File: src/rtl/hazard_scheduler.sv
// -----------------------------------------------------------------------------
// hazard_scheduler
//
// Central pipeline controller for the pipelined NAND CPU. Each cycle it decides
// whether the instruction sitting in decode issues to the action stage, keeps a
// per-register (and processor-status) scoreboard of writes that are in flight
// between issue and writeback, and produces the stall/flush controls that gate
// the fetch/decode pipeline registers. It also sequences HALT: the halting
// instruction waits in decode until every outstanding write has retired, then
// the core parks in HALTED until resume.
//
// Ports
//   clk, rst_n          clock, asynchronous active-low reset
//   d_*                 decode-stage instruction attributes (valid, operand
//                       reads, destination write, ps read/write, halt)
//   a_branch_taken      action stage resolved a taken branch this cycle
//   wb_*                writeback-stage commit of a register and/or ps
//   resume              leave HALTED
//   issue               decode instruction advances to action this cycle
//   stall_fetch         hold fetch PC and the fetch/decode register
//   flush_decode        invalidate the fetch/decode register contents
//   halted              core is halted
//   sb_err              sticky scoreboard underflow/overflow error
// -----------------------------------------------------------------------------
module hazard_scheduler #(
  parameter  int NUM_REGS     = 16,
  parameter  int MAX_INFLIGHT = 3,
  parameter  int FLUSH_CYCLES = 1,
  localparam int AW           = $clog2(NUM_REGS)
) (
  input  logic          clk,
  input  logic          rst_n,
  input  logic          d_valid,
  input  logic          d_ra_use,
  input  logic [AW-1:0] d_ra_addr,
  input  logic          d_rt_use,
  input  logic [AW-1:0] d_rt_addr,
  input  logic          d_reg_write,
  input  logic [AW-1:0] d_reg_addr,
  input  logic          d_ps_read,
  input  logic          d_ps_write,
  input  logic          d_halt,
  input  logic          a_branch_taken,
  input  logic          wb_valid,
  input  logic          wb_reg_write,
  input  logic [AW-1:0] wb_reg_addr,
  input  logic          wb_ps_write,
  input  logic          resume,
  output logic          issue,
  output logic          stall_fetch,
  output logic          flush_decode,
  output logic          halted,
  output logic          sb_err
);

  localparam int CW  = $clog2(MAX_INFLIGHT + 1);
  localparam int FCW = 3;

  localparam logic [CW-1:0]  SB_MAX     = CW'(MAX_INFLIGHT);
  localparam logic [FCW-1:0] FLUSH_LOAD = FCW'(FLUSH_CYCLES - 1);

  typedef enum logic [1:0] {
    ST_RUN,
    ST_FLUSH,
    ST_DRAIN,
    ST_HALTED
  } state_t;

  state_t         r_state;
  state_t         w_state_nxt;
  logic [FCW-1:0] r_flush_cnt;
  logic [FCW-1:0] w_flush_cnt_nxt;

  logic [CW-1:0]  r_pend     [NUM_REGS];
  logic [CW-1:0]  w_pend_nxt [NUM_REGS];
  logic [NUM_REGS-1:0] w_reg_err;
  logic [CW-1:0]  r_ps_pend;
  logic [CW-1:0]  w_ps_pend_nxt;
  logic           w_ps_err;
  logic           r_sb_err;

  logic           w_hazard;
  logic           w_all_idle;
  logic           w_issue;
  logic           w_flush;
  logic           w_stall;

  // Next value of one scoreboard counter plus an error flag in the MSB.
  // A simultaneous increment and decrement cancel out; an increment at the
  // ceiling or a decrement at zero holds the counter and flags the error.
  function automatic logic [CW:0] sb_next(input logic [CW-1:0] cnt,
                                          input logic          inc,
                                          input logic          dec);
    logic [CW-1:0] nxt;
    logic          err;
    nxt = cnt;
    err = 1'b0;
    if (inc && !dec) begin
      if (cnt == SB_MAX) err = 1'b1;
      else               nxt = cnt + CW'(1);
    end else if (dec && !inc) begin
      if (cnt == '0) err = 1'b1;
      else           nxt = cnt - CW'(1);
    end
    return {err, nxt};
  endfunction

  // ---------------------------------------------------------------------------
  // Hazard detection from registered counters only: no bypass, so a consumer
  // waits until the cycle after its producer's writeback.
  // ---------------------------------------------------------------------------
  always_comb begin
    w_hazard = (d_ra_use    && (r_pend[d_ra_addr]  != '0))
            || (d_rt_use    && (r_pend[d_rt_addr]  != '0))
            || (d_ps_read   && (r_ps_pend          != '0))
            || (d_reg_write && (r_pend[d_reg_addr] == SB_MAX))
            || (d_ps_write  && (r_ps_pend          == SB_MAX));
  end

  always_comb begin
    w_all_idle = (r_ps_pend == '0);
    for (int i = 0; i < NUM_REGS; i++) begin
      if (r_pend[i] != '0) w_all_idle = 1'b0;
    end
  end

  // ---------------------------------------------------------------------------
  // Pipeline controls. Outputs are forced low while reset is asserted so the
  // pipeline registers see a quiet controller regardless of decode inputs.
  // ---------------------------------------------------------------------------
  always_comb begin
    w_issue = (r_state == ST_RUN) && d_valid && !w_hazard
           && !a_branch_taken && !d_halt;
    // The resume term gives the one-cycle clean-restart flush on HALTED->RUN;
    // a branch seen while halted is stale and ignored.
    w_flush = (a_branch_taken && (r_state != ST_HALTED))
           || (r_state == ST_FLUSH)
           || ((r_state == ST_HALTED) && resume);
    w_stall = (d_valid && !w_issue && !w_flush)
           || (r_state == ST_HALTED) || (r_state == ST_DRAIN);
  end

  assign issue        = rst_n && w_issue;
  assign flush_decode = rst_n && w_flush;
  assign stall_fetch  = rst_n && w_stall;
  assign halted       = rst_n && (r_state == ST_HALTED);
  assign sb_err       = r_sb_err;

  // ---------------------------------------------------------------------------
  // Scoreboard next-state
  // ---------------------------------------------------------------------------
  always_comb begin
    for (int i = 0; i < NUM_REGS; i++) begin
      {w_reg_err[i], w_pend_nxt[i]} =
        sb_next(r_pend[i],
                w_issue && d_reg_write && (d_reg_addr == AW'(i)),
                wb_valid && wb_reg_write && (wb_reg_addr == AW'(i)));
    end
    {w_ps_err, w_ps_pend_nxt} = sb_next(r_ps_pend,
                                        w_issue && d_ps_write,
                                        wb_valid && wb_ps_write);
  end

  // ---------------------------------------------------------------------------
  // FSM next-state
  // ---------------------------------------------------------------------------
  always_comb begin
    // NOTE: every always_comb output gets a default first so no path leaves
    // it unassigned, which would otherwise infer a latch.
    w_state_nxt     = r_state;
    w_flush_cnt_nxt = r_flush_cnt;
    case (r_state)
      ST_RUN: begin
        if (a_branch_taken) begin
          w_state_nxt     = ST_FLUSH;
          w_flush_cnt_nxt = FLUSH_LOAD;
        end else if (d_valid && d_halt && !w_hazard) begin
          w_state_nxt = ST_DRAIN;
        end
      end
      ST_FLUSH: begin
        // A further taken branch restarts the flush window.
        if (a_branch_taken) begin
          w_flush_cnt_nxt = FLUSH_LOAD;
        end else if (r_flush_cnt == '0) begin
          w_state_nxt = ST_RUN;
        end else begin
          w_flush_cnt_nxt = r_flush_cnt - FCW'(1);
        end
      end
      ST_DRAIN: begin
        // The branch is older than the HALT waiting in decode, so it wins.
        if (a_branch_taken) begin
          w_state_nxt     = ST_FLUSH;
          w_flush_cnt_nxt = FLUSH_LOAD;
        end else if (w_all_idle && !wb_valid) begin
          w_state_nxt = ST_HALTED;
        end
      end
      ST_HALTED: begin
        if (resume) w_state_nxt = ST_RUN;
      end
      default: w_state_nxt = ST_RUN;
    endcase
  end

  // ---------------------------------------------------------------------------
  // State registers
  // ---------------------------------------------------------------------------
  // NOTE: sequential state uses non-blocking assignments so every register
  // samples pre-edge values regardless of statement order.
  always_ff @(posedge clk or negedge rst_n) begin
    if (!rst_n) begin
      r_state     <= ST_RUN;
      r_flush_cnt <= '0;
      r_ps_pend   <= '0;
      r_sb_err    <= 1'b0;
      // NOTE: the scoreboard array is reset like any other register because a
      // stale nonzero count would stall the pipeline forever.
      for (int i = 0; i < NUM_REGS; i++) r_pend[i] <= '0;
    end else begin
      r_state     <= w_state_nxt;
      r_flush_cnt <= w_flush_cnt_nxt;
      r_ps_pend   <= w_ps_pend_nxt;
      if ((|w_reg_err) || w_ps_err) r_sb_err <= 1'b1;
      for (int i = 0; i < NUM_REGS; i++) r_pend[i] <= w_pend_nxt[i];
    end
  end

endmodule

File: config.mk
export PLATFORM = asap7
export DESIGN_NAME = hazard_scheduler
export DESIGN_NICKNAME = d
export VERILOG_FILES = /design/src/rtl/hazard_scheduler.sv
export SDC_FILE = /design/constraint.sdc
export NUM_CORES = 1
export LEC_CHECK = 0
export BUFFER_PORTS_ARGS = -buffer_cell BUFx2_ASAP7_75t_R
export CAP_MARGIN = 25
export CELL_PAD_IN_SITES_DETAIL_PLACEMENT = 1
export CELL_PAD_IN_SITES_GLOBAL_PLACEMENT = 1
export CORE_MARGIN = 1
export CORE_UTILIZATION = 48
export CORNER = WC
export CTS_CLUSTER_DIAMETER = 30
export CTS_CLUSTER_SIZE = 25
export DETAILED_ROUTE_END_ITERATION = 10
export PLACE_DENSITY = 0.84
export SKIP_CTS_REPAIR_TIMING = 1
export SLEW_MARGIN = 20
export SYNTH_ARGS = -nofsm -noshare
export SYNTH_HDL_FRONTEND = slang
export SYNTH_SLANG_ARGS = --single-unit
File: constraint.sdc
# times in ps, capacitances in fF
create_clock -name clk -period 800 [get_ports clk]
set_input_delay 40 -clock clk [delete_from_list [all_inputs] [get_ports clk]]
set_output_delay 40 -clock clk [all_outputs]
set_load 3 [all_outputs]
# Word-level counts from Yosys, hierarchy flattened
# Index checks and enable logic that the tools add are counted.
[op_classes]
eq_ne = 93
order_cmp = 3
shift = 0
mux = 173
multipliers = 0
bitwise_logic = 3
div_mod_pow = 0
n_reduce_logical = 218
addsub = 35
[ops]
columns = ["cell", "count"]
rows = [
  ["two-way mux 2 bit", 81],
  ["logical AND 1 bit", 90],
  ["two-way mux 1 bit", 84],
  ["nonzero test 2 bit", 37],
  ["inequality test 2 bit, second input constant", 36],
  ["equality test 4 bit, second input constant", 16],
  ["AND reduction 3 bit", 18],
  ["equality test 2 bit, second input constant", 20],
  ["zero test 1 bit", 40],
  ["zero test 2 bit", 18],
  ["adder 2 x 1 -> 2 bit, second input constant", 17],
  ["subtractor 2 x 1 -> 2 bit, second input constant", 17],
  ["equality test 4 x 3 -> 1 bit, second input constant", 8],
  ["binary-select mux 2 bit (select 4 bit)", 3],
  ["equality test 4 x 2 -> 1 bit, second input constant", 4],
  ["OR reduction 16 bit", 1],
  ["greater-or-equal comparator 5 bit, second input constant", 3],
  ["inverter 4 -> 5 bit", 3],
  ["logical OR 1 bit", 9],
  ["two-way mux 3 bit", 3],
  ["equality test 4 x 1 -> 1 bit, second input constant", 2],
  ["zero test 4 bit", 2],
  ["one-hot mux 2 bit (4 select lines)", 1],
  ["inequality test 2 x 1 -> 1 bit, second input constant", 3],
  ["other kinds (8)", 9],
]
[word_totals]
n_memories = 0
inputBits = 30
ff_bits = 40
rom_bits = 0
latchBits = 0
mem_bits_rw = 0
out_inout_bits = 5

# Logic depth before layout (Yosys ltp)
# Gate-level depths: netlist of the first run.
[depth]
word_depth = 22
depth_mapped = 14
ltp_nobuf = 10

# Worst setup path before layout of the first run
# OpenSTA, ideal clock, no wires.
[synth_timing]
path_type = "register to register"
start = "register r_pend[0] in the netlist's numbering"
end = "register r_pend[3] in the netlist's numbering"
stages_incl_launch_ff = 14
slack_ps = 155.1
t_arrival_ps = 604.9
path_buffers = 3
setup_ps = 40.0
period_less_slack_ps = 644.9
path_cell_list = "DFFASRHQNx1 > BUFx2 > NAND3x1 > OA211x2 > OA33x2 > AND4x1 > OR2x2 > OR3x1 > BUFx6f > BUFx2 > OR3x1 > OR2x2 > AO21x1 > OAI21x1"
[synth_between]
elab_chain_len = 19
[synth_rtl]
columns = ["element", "line", "rtl"]
rows = [
  ["start, declared", "74", "logic [CW-1:0] r_pend [NUM_REGS];"],
  ["binary-select mux 2 bit (select 4 bit), on equally long branches", "113, 114", ""],
  ["two-way mux 2 bit, on equally long branches (2 in series)", "113, 114", ""],
  ["nonzero test 2 bit, on equally long branches", "113, 114", ""],
  ["logical AND 1 bit, on equally long branches", "113, 114", ""],
  ["logical OR 1 bit", "114", "|| (d_rt_use && (r_pend[d_rt_addr] != '0))"],
  ["logical OR 1 bit", "115", "|| (d_ps_read && (r_ps_pend != '0))"],
  ["logical OR 1 bit (*)", "116", "|| (d_reg_write && (r_pend[d_reg_addr] == SB_MAX))"],
  ["logical OR 1 bit (*)", "117", "|| (d_ps_write && (r_ps_pend == SB_MAX));"],
  ["zero test 1 bit (*)", "132", "w_issue = (r_state == ST_RUN) && d_valid && !w_hazard"],
  ["logical AND 1 bit (*)", "132", ""],
  ["logical AND 1 bit (*) (2 in series)", "133", "&& !a_branch_taken && !d_halt;"],
  ["logical AND 1 bit (*) (2 in series)", "156", "w_issue && d_reg_write && (d_reg_addr == AW'(i)),"],
  ["zero test 1 bit", "101", "end else if (dec && !inc) begin"],
  ["logical AND 1 bit", "101", ""],
  ["nonzero test 2 bit (no line)", "n/a", ""],
  ["AND reduction 3 bit (no line)", "n/a", ""],
]
# Every way passes the cells marked *; elsewhere a longest branch is shown, timed or not. The select of a mux whose other input is x is not followed.
# A chain may end at the register's enable or synchronous reset.

# Worst setup path after layout of the first run
[layout_timing]
start = "register r_pend[17] in the netlist's numbering"
end = "output stall_fetch"
[layout_between]
elab_chain_len = 19
[layout_rtl]
columns = ["element", "line", "rtl"]
rows = [
  ["binary-select mux 2 bit (select 4 bit), on equally long branches", "113, 114", ""],
  ["two-way mux 2 bit, on equally long branches (2 in series)", "113, 114", ""],
  ["nonzero test 2 bit, on equally long branches", "113, 114", ""],
  ["logical AND 1 bit, on equally long branches", "113, 114", ""],
  ["logical OR 1 bit", "114", ""],
  ["logical OR 1 bit", "115", ""],
  ["logical OR 1 bit (*)", "116", ""],
  ["logical OR 1 bit (*)", "117", ""],
  ["zero test 1 bit (*)", "132", ""],
  ["logical AND 1 bit (*)", "132", ""],
  ["logical AND 1 bit (*) (2 in series)", "133", ""],
  ["zero test 1 bit (*)", "139", "w_stall = (d_valid && !w_issue && !w_flush)"],
  ["logical AND 1 bit (*) (2 in series)", "139", ""],
  ["logical OR 1 bit (*) (2 in series)", "140", "|| (r_state == ST_HALTED) || (r_state == ST_DRAIN);"],
  ["logical AND 1 bit (*)", "145", "assign stall_fetch = rst_n && w_stall;"],
  ["end, declared", "50", "output logic stall_fetch,"],
]
# Marks and branches as above.

==> results of run 1 <==
==> logic make-up after synthesis <==
logic type | after synthesis | synth area share [%]
xor+xnor | 12 | 3.42
simple gates | 191 | 32.9
buf+inv | 90 | 10.1
compound gates | 132 | 26.6
other cells | 1 | 0.0777
flops | 40 | 26.9
==> worst max-delay path by stage <==
stage                          start          end  slack (ps)  cells after the start
after global placement    r_pend[20]       sb_err          93                     11
after global routing      r_pend[18]  stall_fetch          42                     10
final                     r_pend[17]  stall_fetch          62                     10
after CTS                 r_pend[20]  stall_fetch          63                     10
after floorplan            r_pend[0]    r_pend[3]         155                     13
after detailed placement  r_pend[20]       sb_err          84                     11
==> cells in the final DEF (no fill, tap or decap), drive strengths merged <==
cell type	n
OR2	9
TIEHI	40
AO21	29
OAI22	2
OA31	3
XNOR2	9
AND3	27
AOI22	2
AND5	5
OR4	14
INV	52
OA21	25
AND2	20
AOI211	4
XOR2	3
OA211	32
DFFASRHQN	40
NAND2	47
OR5	1
NAND3	12
BUF	51
AND4	13
OA33	4
AOI21	8
OAI21	21
NOR3	5
NOR2	10
AO32	2
OR3	28
==> layer usage <==
| layer | track usage [%] | routed length, um | vias up |
|---|---|---|---|
| M7 | 0 | 0 | - |
| M5 | 2.56 | 37 | 0 |
| M1 | - | - | 1703 |
| M2 | 23.5 | 504 | 2544 |
| M4 | 2.09 | 117 | 36 |
| M6 | 0 | 0 | 0 |
| M3 | 20.7 | 680 | 257 |
==> area by class of cell <==
cell class	instances	area (um^2)
repair buffers	43	3.22
fillers	907	52.8
multi-input cells	335	35.4
well taps	78	2.27
inverters	52	2.27
clock buffers	8	0.831
flip-flops and latches	40	15.2
tie cells	40	1.75
==> through the flow <==
step | hold slack, ps | total power, uW
after global routing | 1.14 | 171
after detailed placement | 75.3 | 137
after floorplan | 11.8 | 129
after CTS | -21.0 | 165
after global placement | 74.0 | 135
final | -0.294 | 165
==> state kept, by name (all words and copies together), names as in the netlist <==
name / cells
r_ps_pend: 2
r_flush_cnt: 3
r_state: 2
r_pend: 32
sb_err: 1
==> critical path, cell delays in order (launching register included) <==
cell and delay [ps]:
DFFASRHQNx1 147, NAND3x1 26, OA211x2 60, OR4x1 61, AND4x1 35, OR2x2 40, OR3x1 67, OR4x1 73
AND4x1 32, OA21x2 35, BUFx2 36
==> power groups by stage <==
stage	clock network, uW	registers [uW]	logic [uW]
after floorplan	0	64.1	65.3
after global placement	0	77.8	57.2
after detailed placement	0	78.4	58.3
after CTS	29.0	77.2	58.5
after global routing	30.7	78.5	61.7
final	28.4	77.2	59.0
==> run summary, run 1 <==
Setup WS pre-CTS - 83.6 ps
Post-Layout Cell Count - 596
Hold Slack - -0.294 ps
Netlist Area Pre-Place - 56.3 um^2
Yosys top cell area share - 26.9%
Maxcap violations - 0
Cells after Synth - 466
Die Area - 165 um^2
DR iter-0 viols - 104
Largest cells by area after synthesis - DFFASRHQNx1 27%, NAND2x1 7.3%, OA211x2 6.6%
Fmax - 1360 MHz
CTS tree - done
Clock buffer depth - 2
Design Area, Final - 60.9 um^2
Critical setup path kind - flip-flop to output port
Vias - 4540
Final setup viols - 0
Flops & latches, synth - 40
Reg2reg start - r_pend[1]
Std-Cell Rows - 39
Post-synthesis async set-or-reset flop share - 100%
Sequential group share of total power - 46.9%
Number of vias per cell - 7.62
Die H - 12.8 um
Root Buffer Master - BUFx4
Share of post-route cells with drive strength above 1 - 30.1%
Slew at the pin closest to its max-slew limit - 164 ps
Avg WL per Cell - 2.25 um
Worst Setup Start Kind - flip-flop
Setup TNS - 0 ps
Worst EP arrival - 698 ps
Grt ovf - 0
Core area - 114 um^2
First-pass GRT wire length - 2110 um
Unrepaired setup endpoints after global routing - no
Ant. Diodes - 0
Leak pwr - 0.617 uW
Net Sw Power - 63.7 uW
Hold Path Class - input pin to asynchronous set/reset pin
Die X - 12.8 um
Combinational Power Share - 35.8%
Failing checks - negative hold slack
Skew final - 4.54 ps
Critical path endpoint category - output port
H-tree depth - 2
Antenna-violating nets left - 0
Yosys top cell by area - DFFASRHQNx1
Peak VDD IR - 1.49 mV
Clock slew seen by the registers of the worst setup and hold paths - 33 ps
CTS Buf Count - 5
Sw frac - 38.7%
Nets - 547
Final core utilization - 53.6%
Syn avg cell area - 0.121 um^2
DRC violations left - 0
Reg-to-reg critical path endpoint - sb_err
Final WS setup - 62.3 ps
Number of global-route vias before repair - 4272
CTS sink cnt - 40
Most frequent cell after synthesis - INVx1
Final count of hold timing violations - 3
R2R setup slack - 70 ps
Largest fanout on the critical path - 7
I/O Buffers - 34
Final WL - 1340 um
Sequential-to-total area share from yosys stat - 26.9%
Fin crit period - 738 ps
Final period utilization - 92.2%
Cell area after placement - 60.0 um^2
CP Data Required Time - 760 ps
Overall routing resource usage - 10.1%
Post-DP HPWL - 1080 um
Post-synth top cells - 52 x INVx1, 47 x NAND2x1, 40 x DFFASRHQNx1
Routability cong. - 0.698
Main flop type after synthesis - DFFASRHQNx1
Cells on worst reg2reg path - 11
Largest net degree at the start of global routing - 39
DP Cell Count - 587
Synth warnings - 1
Clock power share - 17.3%
Synth cell types - 32
Initial Util - 49.5%
Int Pwr - 100 uW
Rel. slew slack - 48.7%
Pre-antenna DRT Iters - 4
Clk Latency, worst-skew pair - 81 ps
Ports - 35
Pins over their slew limit - 0
Outcome - finished with violations
Cell Pwr Density - 2700 mW/mm^2
Area Growth Syn to Fin - 8.18%
Power figures use the tool's default switching activity.
==> run 2, diff against run 1 <==
==> constraint.sdc (replaced) <==
# times in ps, capacitances in fF
create_clock -name clk -period 730 [get_ports clk]
set_input_delay 36.5 -clock clk [delete_from_list [all_inputs] [get_ports clk]]
set_output_delay 36.5 -clock clk [all_outputs]
set_load 3 [all_outputs]
==> run summary, run 2 (synthesized netlist as in run 1, its figures left out) <==
Outcome - finished clean
Leak pwr - 0.666 uW
Final period utilization - 97.6%
Largest net degree at the start of global routing - 29
Pins over their slew limit - 0
Max reg flops - 32
Fmax - 1400 MHz
Max stage delay cell, worst path - DFFASRHQNx1
Biggest regs - r_pend x32, r_flush_cnt x3
Final core utilization - 55.6%
Grt ovf - 0
Skew final - 6.22 ps
Setup crit start - r_pend[22]
Critical setup path kind - flip-flop to output port
Ports - 35
Critical path endpoint category - output port
Avg WL per Cell - 2.23 um
First-pass GRT wire length - 2180 um
Clock buffer depth - 2
Hold Path Class - input pin to flip-flop
CTS sink cnt - 40
Most frequent cells in the layout - 68 x BUFx2, 52 x INVx1, 46 x NAND2x1
Die X - 12.8 um
Antenna-violating nets left - 0
Setup TNS - 0 ps
Reg2reg start - r_pend[14]
Final WL - 1400 um
Pre-antenna DRT Iters - 4
Root Buffer Master - BUFx4
Min-delay src - d_halt
Unrepaired setup endpoints after global routing - no
Largest reg by FF count - r_pend
Final setup viols - 0
Die H - 12.8 um
Worst EP arrival - 676 ps
Ant. Diodes - 0
Routability cong. - 0.610
Slew at the pin closest to its max-slew limit - 197 ps
Cell Pwr Density - 3030 mW/mm^2
Overall routing resource usage - 10.3%
CP Data Required Time - 694 ps
Die Area - 165 um^2
Core area - 114 um^2
CP max stage delay - 120 ps
DRC violations left - 0
I/O Buffers - 34
CTS tree - done
Number of global-route vias before repair - 4338
Post-DP HPWL - 1100 um
Number of vias per cell - 7.51
Clk Latency, worst-skew pair - 83 ps
Peak VDD IR - 1.70 mV
Share of post-route cells with drive strength above 1 - 34.0%
Fill count - 861
H-tree depth - 2
DR iter-0 viols - 122
Area Growth Syn to Fin - 12.3%
Maxcap violations - 0
Worst Setup Start Kind - flip-flop
Std-Cell Rows - 39
Clock slew seen by the registers of the worst setup and hold paths - 37 ps
Initial Util - 49.5%
Final count of hold timing violations - 0
Commonest non-fill, non-tap cell in the layout - BUFx2
Vias - 4695
Worst path cell trace - NAND2x2, OA211x2, OR4x1, AND4x1, OR2x2, OR3x1, OR4x1, AND4x1, OA21x2, BUFx2
Fin crit period - 712 ps
CTS Buf Count - 5
Largest fanout on the critical path - 5
Rel. slew slack - 38.3%
Nets - 576
## run 2: through the flow
stage / power [uW] / setup slack, ps / cells / hold slack [ps] / instance area [um^2]
floorplan: 142 / 85.1 / 505 / 8.25 / 58.0
global placement: 152 / 35.5 / 607 / 61.3 / 61.4
detailed placement: 154 / 24.7 / 607 / 61.5 / 61.4
CTS: 185 / 10.6 / 615 / -36.1 / 62.3
global route: 199 / 0.410 / 625 / 6.58 / 63.2
finish: 191 / 17.8 / 625 / 6.80 / 63.2
## run 2: cell type report
type	count	area [um^2]	share of cell area, %
multi-input cells	335	35.5	56.1
inverters	52	2.27	3.60
tie cells	40	1.75	2.77
clock buffers	7	0.758	1.20
clock inverters	1	0.0875	0.138
well taps	78	2.27	3.60
repair buffers	72	5.47	8.65
flip-flops and latches	40	15.2	24.0
## run 2: path summary, 6_finish.rpt
check | depth (start not counted) | endpoint | slack, ps
min | 4 | r_state[1] | 7
min in group asynchronous | 3 | r_pend[14] | 32
max reg2reg | 11 | sb_err | 24
max in group asynchronous | 3 | r_pend[13] | 621
max | 10 | stall_fetch | 18
min reg2reg | 1 | r_pend[11] | 88
## run 2: report_power, final
| part | switching (uW) | internal, uW | total, uW | leakage (uW) |
|---|---|---|---|---|
| Clock | 16.9 | 14.9 | 31.8 | 0.0139 |
| Combinational | 42.2 | 41.1 | 83.8 | 0.546 |
| Sequential | 14.6 | 61.2 | 75.8 | 0.107 |
| Total | 73.6 | 117 | 191 | 0.666 |
## run 2: worst max-delay path, delay by kind of cell, from the launching register on
family | cells | cell delay, ps
AOI/OAI and AO/OA | 2 | 90
DFF | 1 | 120
and+or+nand+nor | 7 | 344
buffers and inverters | 1 | 36
## run 2: metal layers
metal	routed length, um	global-route usage [%]
M7	0	0
M6	0	0
M5	28	2.13
M4	147	2.02
M3	707	21.2
M2	512	24.9
==> run 3, diff against run 2 <==
--- a/config.mk
+++ b/config.mk
@@ -9,6 +9,7 @@
 export CAP_MARGIN = 25
 export CELL_PAD_IN_SITES_DETAIL_PLACEMENT = 1
 export CELL_PAD_IN_SITES_GLOBAL_PLACEMENT = 1
+export CORE_ASPECT_RATIO = 1.5
 export CORE_MARGIN = 1
 export CORE_UTILIZATION = 48
 export CORNER = WC
==> run summary, run 3 (synthesized netlist as in run 1, its figures left out) <==
Skew final - 6.11 ps
Grt ovf - 0
Final setup viols - 0
Initial Util - 49.4%
Fin crit period - 713 ps
DP Cell Count - 624
Setup WS pre-CTS - 37.3 ps
Core area - 114 um^2
DRC violations left - 0
Clock slew seen by the registers of the worst setup and hold paths - 38 ps
Biggest regs - r_pend x32, r_flush_cnt x3
Worst EP arrival - 677 ps
Final period utilization - 97.7%
Critical setup path kind - flip-flop to output port
Share of post-route cells with drive strength above 1 - 33.8%
Post-Layout Cell Count - 643
Largest reg by FF count - r_pend
CTS sink cnt - 40
Pins over their slew limit - 0
Nets - 577
Number of vias per cell - 7.41
M2 Use GR - 20.6%
CP max stage delay - 114 ps
Largest fanout on the critical path - 5
M4 usage - 1.74%
Final count of hold timing violations - 0
Routability cong. - 0.641
Rel. slew slack - 44.4%
Root Buffer Master - BUFx4
Avg WL per Cell - 2.37 um
Die H - 15.3 um
Clock buffer depth - 2
H-tree depth - 2
Top cell by count, worst path - AND4x1
Setup TNS - 0 ps
Peak VDD IR - 1.13 mV
Clk Latency, worst-skew pair - 83 ps
Vias - 4766
Multi-input logic area - 35.4 um^2
Overall routing resource usage - 11.0%
Ant. Diodes - 0
Max stage delay cell, worst path - DFFASRHQNx1
Final WL - 1530 um
DR iter-0 viols - 95
Largest net degree at the start of global routing - 25
Max reg flops - 32
CTS Buf Count - 5
Leak pwr - 0.667 uW
Most frequent cells in the layout - 65 x BUFx2, 52 x INVx1, 47 x NAND2x1
Commonest non-fill, non-tap cell in the layout - BUFx2
Die Area - 166 um^2
Die X - 10.8 um
CTS tree - done
Fmax - 1400 MHz
Area Growth Syn to Fin - 13.2%
Slew at the pin closest to its max-slew limit - 178 ps
First-pass GRT wire length - 2300 um
I/O Buffers - 34
Ports - 35
CP top delay family - simple AND/OR/NAND/NOR gates
Final core utilization - 55.9%
Post-DP HPWL - 1220 um
CP Data Required Time - 694 ps
Cell area after placement - 62.0 um^2
GRT busiest layer - M3
Maxcap violations - 0
Number of global-route vias before repair - 4504
Antenna-violating nets left - 0
Design Area, Final - 63.7 um^2
Routing usage on M3 - 25.8%
Worst Setup Start Kind - flip-flop
Pre-antenna DRT Iters - 4
Std-Cell Rows - 48
Cell Pwr Density - 2970 mW/mm^2
Outcome - finished clean
Worst path cell trace - NAND2x1, OA211x2, OA33x2, AND4x1, OR2x2, OR3x1, OR4x1, AND4x1, OA21x2, BUFx2
Register area - 15.2 um^2
Critical path endpoint category - output port
Hold Path Class - input pin to flip-flop
Crit path buf inv count - 1
Final WS setup - 16.8 ps
Fill count - 896
Unrepaired setup endpoints after global routing - no
-- run 3: worst paths after layout --
| check | end | start | slack (ps) | cells past startpoint |
|---|---|---|---|---|
| setup / recovery | stall_fetch | r_pend[18] | 17 | 10 |
| hold / removal | r_state[1] | d_halt | 6 | 4 |
| setup reg to reg | sb_err | r_pend[18] | 30 | 11 |
| hold reg to reg | r_pend[11] | r_pend[11] | 90 | 1 |
| max in group asynchronous | r_pend[18] | rst_n | 637 | 3 |
| min in group asynchronous | r_state[0] | rst_n | 24 | 3 |
-- run 3: where the power goes --
part | switching [uW] | leakage [uW] | total [uW] | internal (uW)
clock network | 17.4 | 0.0104 | 28.0 | 10.6
logic | 42.6 | 0.550 | 83.9 | 40.8
registers | 15.8 | 0.107 | 77.1 | 61.2
total | 75.8 | 0.667 | 189 | 113
-- run 3: routing by layer --
| metal | routed length (um) | vias to the layer above |
|---|---|---|
| M3 | 855 | 304 |
| M4 | 110 | 49 |
| M6 | 0 | 2 |
| M5 | 76 | 2 |
| M7 | 6 | - |
| M2 | 476 | 2647 |
| M1 | - | 1762 |
-- run 3: worst min-delay path, delay by kind of cell --
kind	cells	cell delay, ps
buffers and inverters	2	38
AND/OR/NAND/NOR	1	25
AO/OA/AOI/OAI	1	15
-- run 3: final cells by class --
type,count,share of cell area [%]
clock inverters,2,0.229
flip-flops and latches,40,23.8
multi-input cells,335,55.6
inverters,52,3.57
well taps,96,4.39
clock buffers,5,0.801
repair buffers,73,8.90
tie cells,40,2.75
-- run 3: per-stage QoR --
stage	total power, uW	hold WS, ps
floorplan	142	8.25
global route	195	4.87
global placement	154	67.0
detailed placement	156	67.7
finish	189	5.52
CTS	183	-31.0
